===== config.mk =====
export PLATFORM = asap7
export DESIGN_NAME = instr_mem_loader
export DESIGN_NICKNAME = d
export VERILOG_FILES = /design/src/rtl/instr_mem_loader.sv
export SDC_FILE = /design/constraint.sdc
export NUM_CORES = 1
export LEC_CHECK = 0
export BUFFER_PORTS_ARGS = -buffer_cell BUFx2_ASAP7_75t_R
export CORE_MARGIN = 1.5
export CORE_UTILIZATION = 40
export CORNER = TC
export CTS_BUF_LIST = BUFx4_ASAP7_75t_R BUFx8_ASAP7_75t_R BUFx16f_ASAP7_75t_R
export DETAILED_ROUTE_END_ITERATION = 16
export GPL_ROUTABILITY_DRIVEN = 0
export HOLD_SLACK_MARGIN = 5.0
export SKIP_CTS_REPAIR_TIMING = 1
export SLEW_MARGIN = 10
export SYNTH_ARGS = -nofsm -noshare
export SYNTH_HDL_FRONTEND = slang
export SYNTH_SLANG_ARGS = --single-unit

===== constraint.sdc =====
# times in ps, capacitances in fF
create_clock -name Clk -period 560 [get_ports Clk]
set_input_delay 0 -clock Clk [delete_from_list [all_inputs] [get_ports Clk]]
set_output_delay 0 -clock Clk [all_outputs]
set_load 2 [all_outputs]

===== src/rtl/instr_mem_loader.sv =====
// instr_mem_loader: boot-time instruction memory writer.
// Packs a big-endian byte stream into 32-bit words, writes them at byte
// addresses 0, 4, 8, ... and holds the fetch unit in reset until the
// requested number of words has been written.
module instr_mem_loader #(
  parameter int unsigned ADDR_WIDTH = 8
) (
  input  logic                  Clk,
  input  logic                  Reset,
  input  logic                  Start,
  input  logic [ADDR_WIDTH:0]   WordCount,
  input  logic [7:0]            InByte,
  input  logic                  InValid,
  output logic                  InReady,
  output logic                  MemWrite,
  output logic [31:0]           MemAddress,
  output logic [31:0]           MemWriteData,
  output logic                  CpuReset,
  output logic                  Busy,
  output logic                  Done,
  output logic [31:0]           Checksum
);

  // Count and word index need one extra bit to represent a full-capacity load.
  localparam int unsigned CW = ADDR_WIDTH + 1;
  localparam logic [CW-1:0] CAP = {1'b1, {ADDR_WIDTH{1'b0}}};

  typedef enum logic [1:0] {
    IDLE  = 2'd0,
    RECV  = 2'd1,
    WRITE = 2'd2,
    DONE  = 2'd3
  } state_t;

  state_t        state, state_n;
  logic [1:0]    byte_idx, byte_idx_n;
  logic [CW-1:0] word_idx, word_idx_n;
  logic [CW-1:0] count, count_n;
  logic [23:0]   shift, shift_n;
  logic [31:0]   addr_n, wdata_n, csum_n;

  logic [CW-1:0] count_clamp_c;
  logic [CW-1:0] word_idx_inc_c;
  logic          xfer_c;

  // Any request with the top bit set is at or beyond capacity.
  assign count_clamp_c  = WordCount[ADDR_WIDTH] ? CAP : WordCount;
  assign word_idx_inc_c = word_idx + CW'(1);
  assign xfer_c         = InValid & InReady;

  // State register.
  always_ff @(posedge Clk or negedge Reset) begin
    if (!Reset) begin
      state <= IDLE;
    end else begin
      state <= state_n;
    end
  end

  // Next-state and next-value logic for the datapath and outputs.
  always_comb begin
    state_n    = state;
    byte_idx_n = byte_idx;
    word_idx_n = word_idx;
    count_n    = count;
    shift_n    = shift;
    addr_n     = MemAddress;
    wdata_n    = MemWriteData;
    csum_n     = Checksum;

    unique case (state)
      IDLE, DONE: begin
        if (Start) begin
          count_n    = count_clamp_c;
          csum_n     = 32'd0;
          byte_idx_n = 2'd0;
          word_idx_n = '0;
          state_n    = (count_clamp_c == '0) ? DONE : RECV;
        end
      end

      RECV: begin
        if (xfer_c) begin
          shift_n    = {shift[15:0], InByte};
          byte_idx_n = byte_idx + 2'd1;
          if (byte_idx == 2'd3) begin
            // Fourth byte completes the word; present it on the write port.
            state_n = WRITE;
            addr_n  = 32'({word_idx[ADDR_WIDTH-1:0], 2'b00});
            wdata_n = {shift, InByte};
          end
        end
      end

      WRITE: begin
        csum_n     = Checksum ^ MemWriteData;
        word_idx_n = word_idx_inc_c;
        byte_idx_n = 2'd0;
        state_n    = (word_idx_inc_c == count) ? DONE : RECV;
      end

      default: begin
        state_n = IDLE;
      end
    endcase
  end

  // Datapath registers and registered status outputs.
  always_ff @(posedge Clk or negedge Reset) begin
    if (!Reset) begin
      byte_idx     <= 2'd0;
      word_idx     <= '0;
      count        <= '0;
      shift        <= 24'd0;
      MemAddress   <= 32'd0;
      MemWriteData <= 32'd0;
      Checksum     <= 32'd0;
      InReady      <= 1'b0;
      MemWrite     <= 1'b0;
      Busy         <= 1'b0;
      Done         <= 1'b0;
      CpuReset     <= 1'b1;
    end else begin
      byte_idx     <= byte_idx_n;
      word_idx     <= word_idx_n;
      count        <= count_n;
      shift        <= shift_n;
      MemAddress   <= addr_n;
      MemWriteData <= wdata_n;
      Checksum     <= csum_n;
      InReady      <= (state_n == RECV);
      MemWrite     <= (state_n == WRITE);
      Busy         <= (state_n == RECV) || (state_n == WRITE);
      Done         <= (state_n == DONE);
      CpuReset     <= (state_n != DONE);
    end
  end

endmodule


===== asap7_excerpts/config.mk =====
# Some lines of asap7/config.mk
# The design's config.mk overrides what is set with ?=.
export DONT_USE_CELLS          = *x1p*_ASAP7* *xp*_ASAP7*
export DONT_USE_CELLS          += SDF* ICG*
export IO_PLACER_H             ?= M4
export IO_PLACER_V             ?= M5
export MIN_ROUTING_LAYER       ?= M2
export MIN_CLK_ROUTING_LAYER   ?= M4
export MAX_ROUTING_LAYER       ?= M7

===== asap7_excerpts/tech.lef =====
# Some lines of asap7/lef/asap7_tech_1x_201209.lef
LAYER M2
  TYPE ROUTING ;
  DIRECTION HORIZONTAL ;
  WIDTH 0.018 ;
  PITCH 0.045 0.036 ;
END M2
LAYER M3
  TYPE ROUTING ;
  DIRECTION VERTICAL ;
  PITCH 0.036 ;
  WIDTH 0.018 ;
END M3
LAYER M4
  TYPE ROUTING ;
  DIRECTION HORIZONTAL ;
  PITCH 0.048 ;
  WIDTH 0.024 ;
END M4
LAYER M5
  TYPE ROUTING ;
  DIRECTION VERTICAL ;
  PITCH 0.048 ;
  WIDTH 0.024 ;
END M5
LAYER M6
  TYPE ROUTING ;
  DIRECTION HORIZONTAL ;
  PITCH 0.064 ;
  WIDTH 0.032 ;
END M6
LAYER M7
  TYPE ROUTING ;
  DIRECTION VERTICAL ;
  PITCH 0.064 ;
  WIDTH 0.032 ;
  TYPE ROUTING ;
  DIRECTION VERTICAL ;
END M7
# Some lines of asap7/lef/asap7sc7p5t_28_R_1x_220121a.lef
SITE asap7sc7p5t
  CLASS CORE ;
  SIZE 0.054 BY 0.270 ;
END asap7sc7p5t

===== asap7_excerpts/setRC.tcl =====
# Some lines of asap7/setRC.tcl
# kohm/um and fF/um, for estimates until the routed wires are extracted.
set_layer_rc -layer M2 -resistance 4.62311E-02 -capacitance 1.84542E-01
set_layer_rc -layer M3 -resistance 3.63251E-02 -capacitance 1.53955E-01
set_layer_rc -layer M4 -resistance 2.03083E-02 -capacitance 1.89434E-01
set_layer_rc -layer M5 -resistance 1.93005E-02 -capacitance 1.71593E-01
set_layer_rc -layer M6 -resistance 1.18619E-02 -capacitance 1.76146E-01
set_layer_rc -layer M7 -resistance 1.25311E-02 -capacitance 1.47030E-01
set_wire_rc -signal -resistance 3.23151E-02 -capacitance 1.73323E-01
set_wire_rc -clock -resistance 5.13971E-02 -capacitance 1.44549E-01

===== asap7_excerpts/cells.lib =====
/* Parts of the Liberty data used for synthesis and timing (excerpt, values as in the source).
   Cells: for some kinds of gate, the type with the most instances after synthesis of run 1. Some
   cells of the worst setup path after layout of run 1 are included. Some of that path's arcs have
   their delay table, in full. The other tables are samples, cut to their first index points. Units
   and nominal conditions, the same in each file, are given once. Other cells, attributes and tables
   are omitted. */
/* asap7/lib/NLDM/asap7sc7p5t_INVBUF_RVT_TT_nldm_220122.lib.gz */
library (asap7sc7p5t_INVBUF_RVT_TT_nldm_211120) {
  delay_model : table_lookup;
  capacitive_load_unit (1,ff);
  leakage_power_unit : "1pW";
  time_unit : "1ps";
  voltage_unit : "1V";
  nom_temperature : 25;
  nom_voltage : 0.7;
  operating_conditions (PVT_0P7V_25C) {
    process : 1;
    temperature : 25;
    voltage : 0.7;
  }
  lu_table_template (delay_template_7x7_x1) {
    variable_1 : input_net_transition;
    variable_2 : total_output_net_capacitance;
  }
  cell (BUFx2_ASAP7_75t_R) {
    area : 0.0729;
    leakage_power () {
      value : 136.426;
    }
    pin (Y) {
      direction : output;
      function : "A";
      max_capacitance : 92.16;
    }
    pin (A) {
      direction : input;
      capacitance : 0.534279;
      rise_capacitance : 0.534279;
      fall_capacitance : 0.53423;
    }
  }
  cell (INVx1_ASAP7_75t_R) {
    area : 0.04374;
    leakage_power () {
      value : 51.1588;
    }
    pin (Y) {
      direction : output;
      function : "!A";
      max_capacitance : 46.08;
    }
    pin (A) {
      direction : input;
      capacitance : 0.619928;
      rise_capacitance : 0.619928;
      fall_capacitance : 0.619647;
    }
  }
  cell (INVx2_ASAP7_75t_R) {
    area : 0.05832;
    pin (Y) {
      direction : output;
      function : "!A";
      max_capacitance : 92.16;
      timing () {
        related_pin : "A";
        timing_sense : negative_unate;
        timing_type : combinational;
        cell_rise (delay_template_7x7_x1) {
          index_1 ("5, 10, 20, 40, 80, 160, 320");
          index_2 ("1.44, 2.88, 5.76, 11.52, 23.04, 46.08, 92.16");
          values ( \
            "6.49347, 9.41474, 15.2047, 26.5584, 49.3146, 94.8683, 185.85", \
            "8.27935, 11.1874, 16.9408, 28.3718, 51.0889, 96.5722, 187.521", \
            "11.0707, 14.8192, 20.7805, 32.1129, 54.7735, 100.292, 191.147", \
            "14.8689, 20.0835, 27.8112, 39.6002, 62.1793, 107.58, 198.812", \
            "20.0249, 27.2426, 38.1003, 53.869, 77.4781, 122.866, 213.88", \
            "27.0267, 36.9854, 52.263, 74.0819, 105.708, 153.744, 243.782", \
            "36.7686, 50.5268, 71.2707, 101.886, 145.512, 209.626, 305.512" \
          );
        }
      }
    }
    pin (A) {
      direction : input;
      capacitance : 1.19281;
      rise_capacitance : 1.19281;
      fall_capacitance : 1.19161;
    }
  }
}
/* asap7/lib/NLDM/asap7sc7p5t_OA_RVT_TT_nldm_211120.lib.gz */
library (asap7sc7p5t_OA_RVT_TT_nldm_211120) {
  cell (OA21x2_ASAP7_75t_R) {
    area : 0.10206;
    leakage_power () {
      value : 177.822;
    }
    pin (Y) {
      direction : output;
      function : "(A1 * B) + (A2 * B)";
      max_capacitance : 92.16;
    }
    pin (A1) {
      direction : input;
      capacitance : 0.554684;
      rise_capacitance : 0.547145;
      fall_capacitance : 0.554684;
    }
    pin (A2) {
      direction : input;
      capacitance : 0.584891;
      rise_capacitance : 0.583924;
      fall_capacitance : 0.584891;
    }
    pin (B) {
      direction : input;
      capacitance : 0.572654;
      rise_capacitance : 0.572654;
      fall_capacitance : 0.565111;
    }
  }
}
/* asap7/lib/NLDM/asap7sc7p5t_SEQ_RVT_TT_nldm_220123.lib */
library (asap7sc7p5t_SEQ_RVT_TT_nldm_220123) {
  power_lut_template (passive_power_template_7x1) {
    variable_1 : input_transition_time;
  }
  cell (DFFASRHQNx1_ASAP7_75t_R) {
    area : 0.37908;
    leakage_power () {
      value : 288.555;
    }
    pin (QN) {
      direction : output;
      function : "IQN";
      max_capacitance : 46.08;
    }
    pin (CLK) {
      direction : input;
      capacitance : 0.462899;
      rise_capacitance : 0.462899;
      fall_capacitance : 0.461096;
      internal_power () {
        when : "(!D * !RESETN * !SETN * !QN)";
        rise_power (passive_power_template_7x1) {
          index_1 ("5, 10, 20");
          values ( \
            "0.267014, 0.264108, 0.259228" \
          );
        }
      }
    }
    pin (D) {
      direction : input;
      capacitance : 0.561679;
      rise_capacitance : 0.561679;
      fall_capacitance : 0.558755;
    }
    pin (RESETN) {
      direction : input;
      capacitance : 0.73979;
      rise_capacitance : 0.73979;
      fall_capacitance : 0.737324;
    }
    pin (SETN) {
      direction : input;
      capacitance : 1.07945;
      rise_capacitance : 1.07724;
      fall_capacitance : 1.07945;
    }
    ff (IQN,IQNN) {
      clear : "!SETN";
      clocked_on : "CLK";
      next_state : "!D";
      preset : "!RESETN";
    }
  }
}
/* asap7/lib/NLDM/asap7sc7p5t_SIMPLE_RVT_TT_nldm_211120.lib.gz */
library (asap7sc7p5t_SIMPLE_RVT_TT_nldm_211120) {
  lu_table_template (delay_template_7x7_x1) {
    variable_1 : input_net_transition;
    variable_2 : total_output_net_capacitance;
  }
  cell (OR2x2_ASAP7_75t_R) {
    area : 0.08748;
    pin (Y) {
      direction : output;
      function : "(A) + (B)";
      max_capacitance : 92.16;
      timing () {
        related_pin : "A";
        timing_sense : positive_unate;
        timing_type : combinational;
        cell_fall (delay_template_7x7_x1) {
          index_1 ("5, 10, 20, 40, 80, 160, 320");
          index_2 ("1.44, 2.88, 5.76, 11.52, 23.04, 46.08, 92.16");
          values ( \
            "23.2918, 26.7255, 32.4017, 42.4112, 61.4513, 99.0137, 173.956", \
            "24.6665, 28.09, 33.7801, 43.8243, 62.8844, 100.444, 175.38", \
            "27.2694, 30.695, 36.3814, 46.4346, 65.4767, 103.042, 177.969", \
            "31.9169, 35.3714, 41.1203, 51.1075, 70.1353, 107.706, 182.579", \
            "38.7276, 42.3863, 48.3044, 58.5858, 77.6791, 115.239, 190.132", \
            "48.0485, 51.9842, 58.2556, 68.774, 88.0652, 125.72, 200.74", \
            "60.8858, 65.2665, 72.0401, 82.9915, 102.564, 140.017, 214.952" \
          );
        }
      }
    }
    pin (A) {
      direction : input;
      capacitance : 0.506717;
      rise_capacitance : 0.495458;
      fall_capacitance : 0.506717;
    }
    pin (B) {
      direction : input;
      capacitance : 0.520764;
      rise_capacitance : 0.520764;
      fall_capacitance : 0.519559;
    }
  }
}

=== The excerpt's cells in the synthesized netlist of run 1 ===
{| class="wikitable"
|+ Instances and area
! cell !! number !! area of all instances (µm²)
|-
| DFFASRHQNx1 || 123 || 46.627
|-
| OA21x2 || 102 || 10.410
|-
| INVx1 || 96 || 4.199
|-
| BUFx2 || 52 || 3.791
|-
| OR2x2 || 6 || 0.525
|-
| INVx2 || 1 || 0.058
|-
| types not in the excerpt (26) || 227 || 22.220
|-
| all cells || 607 || 87.830
|}

=== Slew, load and delay along the final worst setup path of run 1 ===
Extracted parasitics: loads include the wires, and delays are computed at the effective capacitance, not at the whole load.

* Kind: reg2reg
* Clock arrival at the launching flip-flop: 107.8 ps

{| class="wikitable"
|+ Arcs
! cell !! arc !! edges !! input wire delay (ps) !! input slew (ps) !! fanout !! load capacitance (fF) !! cell delay (ps) !! arrival at the output (ps)
|-
| DFFASRHQNx1 || CLK to QN || rise to rise || 0.0 || 13.6 || 7 || 4.92 || 77.7 || 185.4
|-
| INVx1 || A to Y || rise to fall || 0.3 || 58.6 || 4 || 2.92 || 28.7 || 214.4
|-
| OR4x1 || A to Y || fall to fall || 0.2 || 33.1 || 2 || 1.46 || 42.7 || 257.4
|-
| OR2x2 || A to Y || fall to fall || 0.1 || 20.1 || 9 || 8.31 || 40.3 || 297.8
|-
| INVx2 || A to Y || fall to rise || 1.1 || 36.1 || 33 || 29.57 || 69.3 || 368.1
|-
| BUFx6f || A to Y || rise to rise || 0.6 || 143.3 || 40 || 34.25 || 53.9 || 422.7
|-
| AND2x2 || B to Y || rise to rise || 9.1 || 68.8 || 1 || 0.67 || 32.1 || 463.8
|-
| AO21x1 || B to Y || rise to rise || 0.1 || 10.3 || 1 || 0.58 || 15.0 || 478.8
|-
| BUFx2 || A to Y || rise to rise || 0.0 || 10.5 || 1 || 0.93 || 17.9 || 496.7
|}

* Arrival time: 496.9 ps
* Data required time: 644.1 ps
* Setup slack: 147.2 ps

==> run metrics, run 1 <==
status=complete, no violations; Root Buffer=BUFx4; Critical path origin=state[1]; number of global-route vias before repair=5684; pre-CTS WS=171.3 ps; slowest stage cell on the critical path=DFFASRHQNx1; CP max stage delay=78 ps; most frequent cells in the layout=BUFx2, DFFASRHQNx1, TIEHIx1, OA21x2, INVx1; Iteration-0 DRC Markers=114; Tightest Hold Check Type=input pin to register; Max Freq=2422 MHz; CTS clk-pin slew, worst paths=14 ps; die area=317.5 µm²; DRC viols=0; Synth Area per Inst=0.1447 µm²; Distinct cells, synth=32; H-tree depth=4; HPWL after detailed placement=1.352 mm; final setup vio count=0; grt total ovfl=0; Worst Path Arrival=497 ps; Top Family by Delay on Critical Path=buffers and inverters; VDD IR max=3800 µV; WHS Path Cells=6; critical path type=register to register; FF+latch count, synth=123; Net Sw Power=488.6 µW; Overall Global Routing Usage=0.07254; worst setup margin=147.2 ps; synthesized cell area=87.83 µm²; cell count after placement=908; Seq pwr share=0.344; Util after Layout=0.5395; Worst EP required=644 ps; Worst Min Path Start=InValid; top_reg_cell synth=DFFASRHQNx1; critical-path cell list=INVx1 -> OR4x1 -> OR2x2 -> INVx2 -> BUFx6f -> AND2x2 -> AO21x1 -> BUFx2; Final Cycle Share=0.7372; TritonCTS clock tree=built; share of cells above drive strength 1=0.4286; WHS=10.91 ps; Placement Cell Area=100.9 µm²; die height=17.82 µm; unrepaired setup endpoints after global routing=false; CP bufs+invs=4; # IOs=122; pwr/cell area=12360 mW/mm²; combinational share of power=0.414; diode count=0; post-route cell area=116.4 µm²; r2r setup slk=147 ps; pin count of the biggest net entering global routing=84; Setup Skew=10.34 ps; Worst-Skew Late Latency=108 ps; Worst setup SP type=register; WP depth=8; starting density of the core=0.4071; length in cells of the worst reg-to-reg path=8; P_int=949.6 µW; nets=962; Area growth syn-to-layout=32.52%; CTS Buf Count=17; CTS Buffer Depth=2; Vias/cell=6.199; Synth warnings=1; Pre-Repair DR Iteration Count=4; first-pass GRT wire length=3.003 mm; setup TNS=0 ps; fill cell count=1095; core area=215.7 µm²; via count=6571; slew margin rel.=0.1609; Slew @ Worst Pin=268.5 ps; Sink Count=123; power share of the clock group=0.242; Cell Rows=54; Setup crit end kind=register; switching share of total power=0.3397; LEAKAGE=87.84 nW; total chip power=1.438 mW; share of synthesized registers carrying an async set or reset=1.000; Layout Cells excl Fill=1060; post-synthesis sequential area ratio=0.5309; Post-Syn Instances=607; Worst R2R Start=state[1]; commonest non-fill, non-tap cell in the layout=BUFx2; drt total wl=1.978 mm; Hold Fails Final Rpt=0; Wirelength per Cell=1.866 µm; Crit Path Max Fanout=40; port buffer count=97; Max Cap Viol=0; max-slew violations=0; chip width=17.82 µm; antenna-violating nets left=0; fin crit period=412.8 ps
==> cell type report <==
| type | count | area (µm²) | share of cell area |
|---|---|---|---|
| sequential | 123 | 46.63 | 0.4006 |
| clock inverter | 8 | 0.5395 | 0.004635 |
| clock buffer | 22 | 5.963 | 0.05123 |
| tap | 108 | 3.149 | 0.02706 |
| timing repair buffer | 224 | 16.59 | 0.1426 |
| inverter | 97 | 4.257 | 0.03658 |
| tie | 147 | 6.430 | 0.05524 |
| multi-input combinational | 331 | 32.83 | 0.2821 |
==> cells in the mapped netlist (2+ instances only) <==
| cell | n | area, µm² |
|---|---|---|
| DFFASRHQNx1 | 123 | 46.63 |
| OA21x2 | 102 | 10.41 |
| INVx1 | 96 | 4.199 |
| BUFx2 | 52 | 3.791 |
| AO21x1 | 45 | 3.937 |
| NAND2x1 | 37 | 3.237 |
| AND3x1 | 35 | 3.062 |
| AND2x2 | 26 | 2.274 |
| AOI21x1 | 18 | 2.100 |
| OR3x1 | 11 | 0.9623 |
| NOR2x1 | 9 | 0.7873 |
| OAI21x1 | 9 | 1.050 |
| XNOR2x2 | 9 | 1.443 |
| OR4x1 | 7 | 0.7144 |
| OR2x2 | 6 | 0.5249 |
| XOR2x2 | 3 | 0.4811 |
| AO21x2 | 2 | 0.2041 |
| AO32x1 | 2 | 0.2333 |
| OR5x1 | 2 | 0.2333 |
==> cells by family (layout without fill, tap and decap cells) <==
group | Yosys count | count (layout) | synth area share
fa+ha+maj | 1 | 1 | 0.001494
other cells | 2 | 147 | 0.0009960
buf+inv | 151 | 351 | 0.09429
compound gates | 183 | 183 | 0.2131
flops | 123 | 123 | 0.5309
xor+xnor | 12 | 12 | 0.02191
simple gates | 135 | 135 | 0.1373
==> state kept, by name (all words and copies together) (netlist names) <==
signal and flops:
Checksum 32, MemWriteData 32, shift 24, count 9
word_idx 9, MemAddress 8, byte_idx 2, state 2
Busy 1, CpuReset 1, Done 1, InReady 1
MemWrite 1
==> routing by layer <==
| metal | part of all wire | routed length, µm | track usage |
|---|---|---|---|
| M6 | 0 | 0 | 0 |
| M2 | 0.39 | 778 | 0.1702 |
| M4 | 0.085 | 168 | 0.02570 |
| M7 | 0 | 0 | 0 |
| M3 | 0.49 | 965 | 0.1404 |
| M5 | 0.033 | 65 | 0.01996 |
==> worst reg2reg max path, stage by stage (launching register included) <==
cell	delay, ps
DFFASRHQNx1	78
INVx1	29
OR4x1	43
OR2x2	40
INVx2	70
BUFx6f	55
AND2x2	41
AO21x1	15
BUFx2	18
==> worst paths after layout <==
| path | to |
|---|---|
| min in group asynchronous | CpuReset |
| max reg2reg | MemWriteData[4] |
| max | MemWriteData[4] |
| min | byte_idx[0] |
| min reg2reg | shift[23] |
| max in group asynchronous | MemWriteData[14] |
==> power groups by stage <==
| stage | Sequential [mW] | Combinational, mW | Clock [mW] |
|---|---|---|---|
| final | 0.494 | 0.596 | 0.348 |
| after global routing | 0.502 | 0.629 | 0.362 |
| after floorplan | 0.480 | 0.432 | 0 |
| after global placement | 0.498 | 0.540 | 0 |
| after CTS | 0.495 | 0.547 | 0.352 |
| after detailed placement | 0.500 | 0.545 | 0 |
Note: power is estimated with default switching activity, not from simulation.
==> inputs of run 2 (changes only) <==
- clock period: 560 -> 370 ps (I/O delays scaled with it)
==> run metrics, run 2 (same netlist as run 1, synthesis figures left out) <==
core area=215.7 µm² (unchanged); status=complete, no violations; Worst-Skew Late Latency=108 ps (about the same); antenna-violating nets left=0 (unchanged); fin crit period=353.3 ps (-59.51 ps); CP max stage delay=79 ps (about the same); Root Buffer=BUFx4; CTS clk-pin slew, worst paths=14 ps (about the same); grt total ovfl=0 (unchanged); Worst EP required=455 ps (-189 ps); Overall Global Routing Usage=0.07383 (+0.001295); die height=17.82 µm (unchanged); LEAKAGE=88.69 nW (+0.97%); pre-CTS WS=40.92 ps (-130.4 ps); critical-path cell list=INVx1 -> OR4x1 -> OR2x2 -> INVx2 -> BUFx6f -> AND2x2 -> AO21x1 -> BUFx2; unrepaired setup endpoints after global routing=false; Sink Count=123 (unchanged); Top Family by Delay on Critical Path=buffers and inverters; Worst setup SP type=register; Pre-Repair DR Iteration Count=4 (unchanged); die area=317.5 µm² (unchanged); register area=46.63 µm² (unchanged); final setup vio count=0 (unchanged); CTS Buffer Depth=2 (unchanged); port buffer count=97 (unchanged); worst setup margin=16.70 ps (-130.5 ps); biggest regs=Checksum: 32 flops, MemWriteData: 32 flops, shift: 24 flops; Slew @ Worst Pin=178.1 ps (-90.38 ps); H-tree depth=4 (unchanged); critical path type=register to register; CP bufs+invs=4 (unchanged); setup TNS=0 ps (unchanged); DRC viols=0 (unchanged); Worst Path Arrival=438 ps (-58 ps); first-pass GRT wire length=3.034 mm (+1.0%); Max Cap Viol=0 (unchanged); Tightest Hold Check Type=input pin to register; TritonCTS clock tree=built; CTS Buf Count=17 (unchanged); max-slew violations=0 (unchanged); share of cells above drive strength 1=0.4286 (unchanged); diode count=0 (unchanged); multi-input gate area in the final layout=32.83 µm² (unchanged); Vias/cell=6.294 (+1.5%); slew margin rel.=0.4433 (+0.2824); pin count of the biggest net entering global routing=68 (-19%); fill cell count=1128 (+3.0%); commonest non-fill, non-tap cell in the layout=BUFx2; Hold Fails Final Rpt=0 (unchanged); Util after Layout=0.5408 (+0.001284); Wirelength per Cell=1.918 µm (+2.8%); starting density of the core=0.4071 (unchanged); # IOs=122 (unchanged); HPWL after detailed placement=1.368 mm (+1.2%); number of global-route vias before repair=5665 (-0.33%); Iteration-0 DRC Markers=127 (+11%); Max Freq=2830 MHz (+17%); Setup Skew=8.417 ps (-1.921 ps); Area growth syn-to-layout=32.84%; Cell Rows=54 (unchanged); nets=960 (-0.21%); via count=6672 (+1.5%); pwr/cell area=18760 mW/mm² (+52%); Setup crit end kind=register; most frequent cells in the layout=BUFx2, DFFASRHQNx1, TIEHIx1, OA21x2, INVx1; chip width=17.82 µm (unchanged); Final Cycle Share=0.9549 (+0.2177); VDD IR max=5004 µV (+32%); slowest stage cell on the critical path=DFFASRHQNx1; drt total wl=2.033 mm (+2.8%); Crit Path Max Fanout=30 (-25%)
run 2: stage by stage:
| stage | std cells | total power [mW] | hold slack, ps | area (µm²) |
|---|---|---|---|---|
| 6_report | 1060 | 2.188 | 6.515 | 116.7 |
| 5_1_grt | 1060 | 2.273 | 5.282 | 116.7 |
| 4_1_cts | 946 | 2.132 | -87.92 | 108.3 |
| 3_5_place_dp | 914 | 1.587 | 27.70 | 101.5 |
| 3_3_place_gp | 914 | 1.580 | 27.63 | 101.5 |
| 2_1_floorplan | 752 | 1.380 | -26.67 | 94.17 |
run 2: area by class of cell:
cell class,instances,share of cell area
flip-flops and latches,123,0.3997
multi-input cells,331,0.2814
repair buffers,222,0.1427
tie cells,147,0.05511
clock buffers,19,0.04786
inverters,97,0.03649
well taps,108,0.02699
clock inverters,13,0.009748
run 2: metal layers:
layer	vias up	wire length (µm)	track usage
M5	0	57	0.01971
M1	2462	-	-
M6	0	0	0
M4	73	176	0.02655
M3	370	990	0.1394
M7	-	0	0
M2	3767	808	0.1776
run 2: power by group:
| group | total (mW) | switching (mW) | internal, mW |
|---|---|---|---|
| Clock | 0.542 | 0.201 | 0.341 |
| Combinational | 0.903 | 0.438 | 0.465 |
| Sequential | 0.744 | 0.124 | 0.619 |
| Total | 2.19 | 0.763 | 1.43 |
run 2: final timing paths:
kind,startpoint,endpoint,slack (ps),cells after the start
worst min-delay path,InValid,byte_idx[1],7,7
max in group asynchronous,Reset,CpuReset,278,7
worst max register to register,state[1],MemWriteData[7],17,8
worst max-delay path,state[1],MemWriteData[7],17,8
worst min register to register,shift[16],shift[16],60,1
min in group asynchronous,Reset,Checksum[22],7,7
run 2: worst register-to-register path, delay by kind of cell, from the launching register on:
kind | cells | stage delay (ps)
and+or+nand+nor | 3 | 117
buffers and inverters | 4 | 121
AOI/OAI and AO/OA | 1 | 15
DFF | 1 | 79
==> inputs of run 3 (changes only) <==
- clock period: 370 -> 330 ps (I/O delays scaled with it)
==> run metrics, run 3 (same netlist as run 1, synthesis figures left out) <==
status=complete, no violations; Max Cap Viol=0 (unchanged); critical path type=register to register; unrepaired setup endpoints after global routing=false; setup TNS=0 ps (unchanged); slew margin rel.=0.3636 (-0.07973); CP max stage delay=59 ps (-20 ps); Root Buffer=BUFx4; Wirelength per Cell=1.891 µm (-1.4%); Hold Fails Final Rpt=0 (unchanged); Cell Rows=54 (unchanged); commonest non-fill, non-tap cell in the layout=BUFx2; Layout Cells excl Fill=1066 (+0.57%); combinational share of power=0.420 (+0.007); critical-path cell list=INVx1 -> OR4x1 -> OR2x2 -> INVx2 -> BUFx10 -> OA21x2; Pre-Repair DR Iteration Count=3 (-1); chip width=17.82 µm (unchanged); first-pass GRT wire length=3.059 mm (+0.82%); power share of the clock group=0.240 (-0.008); die height=17.82 µm (unchanged); starting density of the core=0.4071 (unchanged); DRC viols=0 (unchanged); CTS clk-pin slew, worst paths=13 ps (about the same); Net Sw Power=833.0 µW (+9.2%); Worst setup SP type=register; via count=6694 (+0.33%); HPWL after detailed placement=1.402 mm (+2.5%); Area growth syn-to-layout=33.30%; switching share of total power=0.3419 (-0.006821); Setup crit end kind=register; nets=968 (+0.83%); biggest regs=Checksum: 32 flops, MemWriteData: 32 flops, shift: 24 flops; drt total wl=2.016 mm (-0.84%); VDD IR max=6082 µV (+22%); share of cells above drive strength 1=0.4322 (+0.003579); # IOs=122 (unchanged); Vias/cell=6.280 (-0.23%); P_int=1.603 mW (+13%); Overall Global Routing Usage=0.07421 (+0.0003797); cell count after placement=924 (+1.1%); Iteration-0 DRC Markers=111 (-13%); CTS Buf Count=17 (unchanged); slowest stage cell on the critical path=DFFASRHQNx1; fin crit period=318.1 ps (-35.23 ps); pwr/cell area=20810 mW/mm² (+11%); LEAKAGE=90.24 nW (+1.7%); grt total ovfl=0 (unchanged); Final Cycle Share=0.9639 (+0.008985); Crit Path Max Fanout=35 (+17%); most frequent cells in the layout=BUFx2, DFFASRHQNx1, TIEHIx1, OA21x2, INVx1; Worst-Skew Late Latency=105 ps (-3 ps); Worst EP required=413 ps (-42 ps); Max Freq=3144 MHz (+11%); Slew @ Worst Pin=203.7 ps (+25.51 ps); post-route cell area=117.1 µm² (+0.35%); diode count=0 (unchanged); Sink Count=123 (unchanged); max-slew violations=0 (unchanged); pre-CTS WS=15.54 ps (-25.37 ps); pin count of the biggest net entering global routing=67 (-1.5%); final setup vio count=0 (unchanged); TritonCTS clock tree=built; port buffer count=97 (unchanged); Placement Cell Area=102.5 µm² (+0.98%); H-tree depth=4 (unchanged); number of global-route vias before repair=5724 (+1.0%); Seq pwr share=0.340 (about the same); Tightest Hold Check Type=input pin to register; Setup Skew=6.335 ps (-2.082 ps); core area=215.7 µm² (unchanged); worst setup margin=11.93 ps (-4.770 ps); die area=317.5 µm² (unchanged); CTS Buffer Depth=2 (unchanged); antenna-violating nets left=0 (unchanged); Worst Path Arrival=402 ps (-37 ps); WHS=7.986 ps (+1.471 ps)
[run 3: per-layer routing]
layer | share of wire | wire length (µm) | global-route usage | vias up
M7 | 0 | 0 | 0 | -
M5 | 0.028 | 57 | 0.02021 | 0
M2 | 0.39 | 791 | 0.1766 | 3761
M4 | 0.088 | 178 | 0.02643 | 78
M3 | 0.49 | 988 | 0.1417 | 379
M1 | - | - | - | 2476
M6 | 0 | 0 | 0 | 0
[run 3: layout make-up]
class	count	area [µm²]
fillers	1185	98.65
clock inverters	8	0.5686
tie cells	147	6.430
clock buffers	22	5.817
inverters	97	4.257
multi-input cells	331	32.83
flip-flops and latches	123	46.63
well taps	108	3.149
repair buffers	230	17.39
[run 3: through the flow]
step	utilization	power [mW]
after floorplan	-	1.547
after global placement	0.4753	1.776
after detailed placement	0.4753	1.787
after CTS	0.5049	2.374
after global routing	0.5427	2.530
final	0.5427	2.436
[run 3: path summary, 6_finish.rpt]
| check | from | to | slack (ps) | depth (start not counted) |
|---|---|---|---|---|
| hold / removal | InByte[7] | shift[7] | 8 | 7 |
| setup / recovery | state[1] | MemWriteData[29] | 12 | 6 |
| max in group asynchronous | Reset | shift[7] | 176 | 7 |
| hold reg to reg | shift[18] | shift[18] | 59 | 1 |
| setup reg to reg | state[1] | MemWriteData[29] | 12 | 6 |
| min in group asynchronous | Reset | Checksum[7] | 18 | 6 |
[run 3: power by group through the flow]
| stage | combinational (mW) | sequential (mW) | clock (mW) |
|---|---|---|---|
| floorplan | 0.733 | 0.814 | 0 |
| global placement | 0.940 | 0.836 | 0 |
| detailed placement | 0.949 | 0.837 | 0 |
| CTS | 0.953 | 0.830 | 0.591 |
| global route | 1.08 | 0.843 | 0.608 |
| finish | 1.02 | 0.829 | 0.584 |
[run 3: worst max-delay path, delay by kind of cell (launching register included)]
family,cells,cell delay [ps]
buffers and inverters,3,106
AND/OR/NAND/NOR,2,81
flip-flops,1,59
AO/OA/AOI/OAI,1,32
